File: src/rtl/uart_mmio_fifo_if.sv
// uart_mmio_fifo_if: CPU bus and UART-side signals of uart_mmio_fifo
interface uart_mmio_fifo_if #(parameter int DATA_W = 8);
  logic [31:0] addr_i, wdata_i, rdata_o;
  logic buf_read_i, buf_write_i, sel_o;
  logic [DATA_W-1:0] rx_data_i, tx_data_o;
  logic rx_valid_i, rx_ready_o, tx_valid_o, tx_ready_i;
  logic rx_empty_o, rx_full_o, tx_empty_o, tx_full_o, irq_o;
  modport slave (
    input addr_i, wdata_i, buf_read_i, buf_write_i, rx_data_i, rx_valid_i, tx_ready_i,
    output rdata_o, sel_o, rx_ready_o, tx_data_o, tx_valid_o, rx_empty_o, rx_full_o,
    tx_empty_o, tx_full_o, irq_o
  );
  modport master (
    output addr_i, wdata_i, buf_read_i, buf_write_i, rx_data_i, rx_valid_i, tx_ready_i,
    input rdata_o, sel_o, rx_ready_o, tx_data_o, tx_valid_o, rx_empty_o, rx_full_o,
    tx_empty_o, tx_full_o, irq_o
  );
endinterface

File: src/rtl/uart_mmio_fifo.sv
// uart_mmio_fifo: memory-mapped RX/TX byte FIFOs with status/control registers.
// Interrupt output and CTRL enable bits exist only when UART_MMIO_FIFO_IRQ_EN is defined.
module uart_mmio_fifo #(
  parameter int DATA_W = 8,
  parameter int DEPTH_LOG2 = 7,
  parameter int AF_LVL = 3 * (2 ** DEPTH_LOG2) / 4
) (
  input logic clk,
  input logic rst_n_i,
  uart_mmio_fifo_if.slave bus
);
  localparam int P = DEPTH_LOG2 + 1;
  localparam int D = 2 ** DEPTH_LOG2;
  localparam logic [31:0] DB = 32'hdeadbeef;
  logic [DATA_W-1:0] rx_mem [D];
  logic [DATA_W-1:0] tx_mem [D];
  logic [P-1:0] rx_wptr, rx_rptr, tx_wptr, tx_rptr, rx_count, tx_count;
  logic [DEPTH_LOG2-1:0] rx_widx, rx_ridx, tx_widx, tx_ridx;
  logic rx_empty, rx_full, tx_empty, tx_full, rx_af, overrun;
  logic sel, rd, wr, rx_push, rx_pop, tx_push, tx_pop, rx_flush, tx_flush, status_wr, ctrl_wr;
  logic [1:0] reg_sel, irq_en;
  logic [31:0] status, rd_val, rdata;
  logic unused;
  assign sel = bus.addr_i[18:16] == 3'h1 && (bus.buf_read_i || bus.buf_write_i);
  assign reg_sel = bus.addr_i[3:2];
  assign rd = sel && bus.buf_read_i;
  assign wr = sel && bus.buf_write_i;
  assign rx_widx = rx_wptr[DEPTH_LOG2-1:0];
  assign rx_ridx = rx_rptr[DEPTH_LOG2-1:0];
  assign tx_widx = tx_wptr[DEPTH_LOG2-1:0];
  assign tx_ridx = tx_rptr[DEPTH_LOG2-1:0];
  assign rx_count = rx_wptr - rx_rptr;
  assign tx_count = tx_wptr - tx_rptr;
  assign rx_empty = rx_wptr == rx_rptr;
  assign tx_empty = tx_wptr == tx_rptr;
  assign rx_full = rx_widx == rx_ridx && rx_wptr[DEPTH_LOG2] != rx_rptr[DEPTH_LOG2];
  assign tx_full = tx_widx == tx_ridx && tx_wptr[DEPTH_LOG2] != tx_rptr[DEPTH_LOG2];
  assign rx_af = int'(rx_count) >= AF_LVL;
  assign rx_push = bus.rx_valid_i && !rx_full;
  assign rx_pop = rd && reg_sel == 2'd0 && !rx_empty;
  assign tx_push = wr && reg_sel == 2'd1 && !tx_full;
  assign tx_pop = bus.tx_ready_i && !tx_empty;
  assign status_wr = wr && reg_sel == 2'd2;
  assign ctrl_wr = wr && reg_sel == 2'd3;
  assign rx_flush = ctrl_wr && bus.wdata_i[8];
  assign tx_flush = ctrl_wr && bus.wdata_i[9];
  assign status = {8'h0, 8'(tx_count), 8'(rx_count), 2'b0, rx_af, overrun,
                   tx_full, tx_empty, rx_full, rx_empty};
  assign rd_val = !rd ? DB :
                  reg_sel == 2'd0 ? (rx_empty ? DB : 32'(rx_mem[rx_ridx])) :
                  reg_sel == 2'd2 ? status :
                  reg_sel == 2'd3 ? {30'h0, irq_en} : DB;
  assign unused = ^{bus.addr_i, bus.wdata_i};
  // Flush discards queued entries by catching the read pointer up; it overrides push/pop.
  always_ff @(posedge clk or negedge rst_n_i)
    if (!rst_n_i) begin
      rx_wptr <= '0;
      rx_rptr <= '0;
      tx_wptr <= '0;
      tx_rptr <= '0;
      overrun <= 1'b0;
      rdata <= 32'h0;
    end else begin
      rx_wptr <= rx_wptr + P'(rx_push && !rx_flush);
      rx_rptr <= rx_flush ? rx_wptr : rx_rptr + P'(rx_pop);
      tx_wptr <= tx_wptr + P'(tx_push && !tx_flush);
      tx_rptr <= tx_flush ? tx_wptr : tx_rptr + P'(tx_pop);
      overrun <= (bus.rx_valid_i && rx_full) || (overrun && !status_wr);
      rdata <= rd_val;
    end
  always_ff @(posedge clk) begin
    if (rx_push) rx_mem[rx_widx] <= bus.rx_data_i;
    if (tx_push) tx_mem[tx_widx] <= bus.wdata_i[DATA_W-1:0];
  end
`ifdef UART_MMIO_FIFO_IRQ_EN
  logic irq;
  always_ff @(posedge clk or negedge rst_n_i)
    if (!rst_n_i) begin
      irq_en <= 2'b0;
      irq <= 1'b0;
    end else begin
      if (ctrl_wr) irq_en <= bus.wdata_i[1:0];
      irq <= (irq_en[0] && !rx_empty) || (irq_en[1] && tx_empty) || overrun;
    end
  assign bus.irq_o = irq;
`else
  assign irq_en = 2'b0;
  assign bus.irq_o = 1'b0;
`endif
  assign bus.rdata_o = rdata;
  assign bus.sel_o = sel;
  assign bus.rx_ready_o = !rx_full;
  assign bus.tx_data_o = tx_mem[tx_ridx];
  assign bus.tx_valid_o = !tx_empty;
  assign bus.rx_empty_o = rx_empty;
  assign bus.rx_full_o = rx_full;
  assign bus.tx_empty_o = tx_empty;
  assign bus.tx_full_o = tx_full;
endmodule
File: src/flat_wrapper.sv
// flat-port wrapper written by rule: the top's interface ports become plain ports
module uart_mmio_fifo_flat 
#(
  parameter int DATA_W = 8,
  parameter int DEPTH_LOG2 = 7,
  parameter int AF_LVL = 3 * (2 ** DEPTH_LOG2) / 4
)
  (clk, rst_n_i, bus_addr_i, bus_wdata_i, bus_buf_read_i, bus_buf_write_i, bus_rx_data_i, bus_rx_valid_i, bus_tx_ready_i, bus_rdata_o, bus_sel_o, bus_rx_ready_o, bus_tx_data_o, bus_tx_valid_o, bus_rx_empty_o, bus_rx_full_o, bus_tx_empty_o, bus_tx_full_o, bus_irq_o);
  uart_mmio_fifo_if #(.DATA_W(DATA_W)) bus_i ();
  input logic clk;
  input logic rst_n_i;
  input wire logic [$bits(bus_i.addr_i)-1:0] bus_addr_i;
  input wire logic [$bits(bus_i.wdata_i)-1:0] bus_wdata_i;
  input wire logic [$bits(bus_i.buf_read_i)-1:0] bus_buf_read_i;
  input wire logic [$bits(bus_i.buf_write_i)-1:0] bus_buf_write_i;
  input wire logic [$bits(bus_i.rx_data_i)-1:0] bus_rx_data_i;
  input wire logic [$bits(bus_i.rx_valid_i)-1:0] bus_rx_valid_i;
  input wire logic [$bits(bus_i.tx_ready_i)-1:0] bus_tx_ready_i;
  output wire logic [$bits(bus_i.rdata_o)-1:0] bus_rdata_o;
  output wire logic [$bits(bus_i.sel_o)-1:0] bus_sel_o;
  output wire logic [$bits(bus_i.rx_ready_o)-1:0] bus_rx_ready_o;
  output wire logic [$bits(bus_i.tx_data_o)-1:0] bus_tx_data_o;
  output wire logic [$bits(bus_i.tx_valid_o)-1:0] bus_tx_valid_o;
  output wire logic [$bits(bus_i.rx_empty_o)-1:0] bus_rx_empty_o;
  output wire logic [$bits(bus_i.rx_full_o)-1:0] bus_rx_full_o;
  output wire logic [$bits(bus_i.tx_empty_o)-1:0] bus_tx_empty_o;
  output wire logic [$bits(bus_i.tx_full_o)-1:0] bus_tx_full_o;
  output wire logic [$bits(bus_i.irq_o)-1:0] bus_irq_o;
  assign bus_i.addr_i = bus_addr_i;
  assign bus_i.wdata_i = bus_wdata_i;
  assign bus_i.buf_read_i = bus_buf_read_i;
  assign bus_i.buf_write_i = bus_buf_write_i;
  assign bus_i.rx_data_i = bus_rx_data_i;
  assign bus_i.rx_valid_i = bus_rx_valid_i;
  assign bus_i.tx_ready_i = bus_tx_ready_i;
  assign bus_rdata_o = bus_i.rdata_o;
  assign bus_sel_o = bus_i.sel_o;
  assign bus_rx_ready_o = bus_i.rx_ready_o;
  assign bus_tx_data_o = bus_i.tx_data_o;
  assign bus_tx_valid_o = bus_i.tx_valid_o;
  assign bus_rx_empty_o = bus_i.rx_empty_o;
  assign bus_rx_full_o = bus_i.rx_full_o;
  assign bus_tx_empty_o = bus_i.tx_empty_o;
  assign bus_tx_full_o = bus_i.tx_full_o;
  assign bus_irq_o = bus_i.irq_o;
  uart_mmio_fifo #(.DATA_W(DATA_W), .DEPTH_LOG2(DEPTH_LOG2), .AF_LVL(AF_LVL)) u_core (.clk(clk), .rst_n_i(rst_n_i), .bus(bus_i));
endmodule
File: config.mk
export PLATFORM = asap7
export DESIGN_NAME = uart_mmio_fifo_flat
export DESIGN_NICKNAME = d
export VERILOG_FILES = /design/src/rtl/uart_mmio_fifo_if.sv /design/src/rtl/uart_mmio_fifo.sv /design/src/flat_wrapper.sv
export SDC_FILE = /design/constraint.sdc
export NUM_CORES = 2
export LEC_CHECK = 0
export BUFFER_PORTS_ARGS = -buffer_cell BUFx2_ASAP7_75t_R
export CORE_AREA = 1 1 55.5 55.7
export CORNER = BC
export DETAILED_ROUTE_END_ITERATION = 8
export DIE_AREA = 0 0 56.5 56.7
export PLACE_DENSITY_LB_ADDON = 0.3
export SYNTH_ARGS = -nofsm -noshare
export SYNTH_HDL_FRONTEND = slang
export SYNTH_SLANG_ARGS = --single-unit
File: constraint.sdc
# times in ps, capacitances in fF
create_clock -name clk -period 340 [get_ports clk]
set_input_delay 51 -clock clk [delete_from_list [all_inputs] [get_ports clk]]
set_output_delay 51 -clock clk [all_outputs]
set_load 5 [all_outputs]
==> results.yml <==
yosys:
  synthesis_warning_total: 1
  postSynthCellCount: 11900
  ys_ff_latch: 2106
  netlist_area_mm2: 0.00148
  yosysSeqAreaShare_pct: 42.0
  synth_async_sr_flop_share_pct: 2.75
  dominantRegCellSynth: "DFFHQNx1_ASAP7_75t_R"
  synth.lib_cells_used.distinct: 42
  postSynthAreaPerCell_um2: 0.124
routing:
  drt-initial-drc-count: 3083
  m2_length_mm: 12.9
  num_vias: 105000
  route.detailed.drc: 0
  detailroute.wirelength.m3_mm: 17.9
  finalWirelength_mm: 35.8
  firstDrtPassIters: 5
  detailed_routed_wire_length_on_m4_mm: 4.34
  top_sig_layer: "M6"
  routedWlPerCell_um: 2.90
  antenna_left: 0
  post_drt_via_cell_ratio: 8.53
power_and_ir_drop:
  power.ir.vdd_worst_mv: 14.9
  sw_frac_of_total_pct: 33.1
  power.sequential.fraction_pct: 34.1
  p_switching_w: 0.0122
  post-layout-total-power_w: 0.0370
  cellInternalPower_w: 0.0248
  comb_power_share_pct: 42.4
  pwr-share-clk_pct: 23.5
  total_leakage_power_nw: 1090
  power.density_cell_area_mw_per_mm2: 23900
timing:
  rsz0062_at_grt: "true"
  maxSlewViolCount: 0
  max_slew_margin_pct: 43.1
  period_share_pct: 133
  finalSetupViolCount: 13
  finClkSkew_ps: 15.5
  slew_at_the_pin_closest_to_its_max_slew_limit_ps: 182
  final_critical_path_setup_slack_ps: -112
  finalHoldViolations: 0
  minimum_period_implied_by_the_final_worst_setup_slack_ps: 452
  timing.fmax_ghz: 2.21
floorplanning:
  initial_core_util_pct: 49.7
  die_area_mm2: 0.00320
  die_w_um: 56.5
  io_pins: 126
  core_area_mm2: 0.00297
  dieHeight_um: 56.7
  core.rowCount: 202
final_layout:
  final.fill_count: 14300
  n_antenna_cell: 0
  most-common-layout-cells: "NAND2x1_ASAP7_75t_R, DFFHQNx1_ASAP7_75t_R, AO21x1_ASAP7_75t_R, OA21x2_ASAP7_75t_R, AND3x1_ASAP7_75t_R"
  finish.utilization_pct: 52.3
  regArea_um2: 619
  drive_above_1_share_pct: 28.5
  mostFrequentLayoutCell: "NAND2x1_ASAP7_75t_R"
  post-route-cell-area_mm2: 0.00155
  multiInputGateArea_um2: 729
  areaGrowthSynthToFinish_pct: 5.22
  non_filler_instance_count_after_layout: 12400
  final_nets: 11700
grt:
  grt_start_max_net_pins: 85
  grtUsageTotal_pct: 12.8
  first_global_vias: 91400
  grt-ovfl-total: 0
  grt_pass1_wl_mm: 52.8
worst_setup_path:
  setup.reg_to_reg.worst_slack_ps: -2
  cell_with_the_largest_stage_delay_on_the_worst_path: "DFFASRHQNx1_ASAP7_75t_R"
  startpoint_type: "flip-flop"
  slowest_delay_ps: 52
  worst_ep_required_time_ps: 289
  crit_chain: "BUFx6f > BUFx12f > OA211x2 > OR3x1 > OA211x2 > OR3x1 > AND3x2 > OR4x1 > OA21x2 > BUFx6f"
  r2r-start: "u_core.rx_rptr[0]"
  cp_max_fo: 38
  r2r-end: "u_core.bus.rdata_o[5]"
  ff2ff_path_depth: 11
  worst-setup-path-type: "reg -> out"
  startpoint: "u_core.tx_rptr[1]"
  cp.arrival_ps: 401
  setup.worst_path.end_class: "primary output"
place:
  post-place-ws_ps: -17.9
  place.gp.congestion: 0.599
  port_buffers: 73
  dp_hpwl_mm: 23.3
  dpl.cell_count: 12100
  placed_cell_area_mm2: 0.00148
clock_network:
  ctsLongestPathBuffers: 3
  cts_root_buffer: "BUFx16f_ASAP7_75t_R"
  cts_tree: "done"
  tritoncts.num_buffers: 105
  worstSkewPairLatency_ps: 97
  worst_setup_hold_path_clk_slew_ps: 17
  cts.sink_count: 2106
  cts-htree-levels: 3
min_path:
  class_of_the_worst_hold_path: "in -> async"
status:
  violations_in_the_final_reports: "negative setup slack"
  outcome: "finished with violations"
run:
  drv_cap: 0
sequential cells by signal, summed over array words and instances (netlist names):
signal	cells
u_core.bus.rdata_o	25
u_core.overrun	1
u_core.rx_mem	1024
u_core.rx_rptr	8
u_core.rx_wptr	8
u_core.tx_mem	1024
u_core.tx_rptr	8
u_core.tx_wptr	8
stage by stage:
stage / hold WS [ps] / setup TNS, ps
4_1_cts: 0.173 / -999
2_1_floorplan: 34.1 / 0
5_1_grt: 7.89 / -970
3_5_place_dp: 44.3 / -109
3_3_place_gp: 44.4 / -106
6_report: 13.0 / -881
power by group through the flow:
stage                     clock, W  combinational, W  sequential (W)
after global placement           0            0.0151          0.0130
final                      0.00870            0.0157          0.0126
after global routing       0.00897            0.0161          0.0127
after CTS                  0.00872            0.0154          0.0126
after floorplan                  0            0.0128          0.0129
after detailed placement         0            0.0152          0.0130
critical path: cells and delay by family, from the launching register on:
kind | cells | cell delay [ps]
compound gates | 3 | 79
buf+inv | 3 | 60
flops | 1 | 52
simple gates | 4 | 95
final cells by class:
cell class                      count  share of cell area (%)
Clock buffer                      167                    3.80
Inverter                         1055                    2.99
Timing Repair Buffer              695                    4.79
Multi-Input combinational cell   7637                    47.0
Clock inverter                     31                   0.246
Tie cell                           61                   0.172
Tap cell                          608                    1.14
Sequential cell                  2106                    39.9
worst max path at each step:
stage,end,slack [ps],cells past startpoint
finish,bus_tx_data_o[7],-112,10
global placement,bus_tx_data_o[1],-17,12
detailed placement,bus_tx_data_o[1],-18,12
floorplan,u_core.bus.rdata_o[23],2,15
global route,bus_tx_data_o[4],-113,12
CTS,bus_tx_data_o[4],-118,12
cells in the mapped netlist, types with 58 or more instances:
cell type                number  area [um2]
DFFHQNx1_ASAP7_75t_R       2048         597
NOR2x1_ASAP7_75t_R          102        8.92
OA21x2_ASAP7_75t_R         1155         118
DFFASRHQNx1_ASAP7_75t_R      58        22.0
AO21x1_ASAP7_75t_R         1256         110
OR3x1_ASAP7_75t_R           436        38.1
NAND2x1_ASAP7_75t_R        2207         193
BUFx2_ASAP7_75t_R           921        67.1
BUFx3_ASAP7_75t_R           140        12.2
AND3x1_ASAP7_75t_R         1119        97.9
OA211x2_ASAP7_75t_R        1022         119
AND2x2_ASAP7_75t_R           86        7.52
INVx1_ASAP7_75t_R          1053        46.1
layer usage:
metal  vias to the layer above  global-route usage (%)
M7                           -                       0
M4                         390                    2.83
M5                           4                    1.70
M3                        7088                    27.2
M6                           0                       0
M2                       58600                    30.5
M1                       39400                       -
kinds of logic (layout without fill, tap and decap cells):
logic type	after synthesis	in the layout	synth area share (%)
AO/OA/AOI/OAI	3495	3495	24.1
XOR/XNOR	55	55	0.599
adder cells (fa/ha/maj)	18	18	0.175
buffers and inverters	2149	1948	8.82
flip-flops	2106	2106	42.0
other	2	61	0.00593
AND/OR/NAND/NOR	4069	4069	24.4
what timing repair did:
item / 4_1_cts / 5_1_grt
endpoints found under the hold margin: 208 / 0
gates resized for setup: 68 / 61
cloned: 4 / 1
pin swaps: 2 / 11
setup buffers: 25 / 3
hold buffers: 46 / 0
endpoints found under the setup margin: 15 / 192
(Power assumes the default switching activity.)
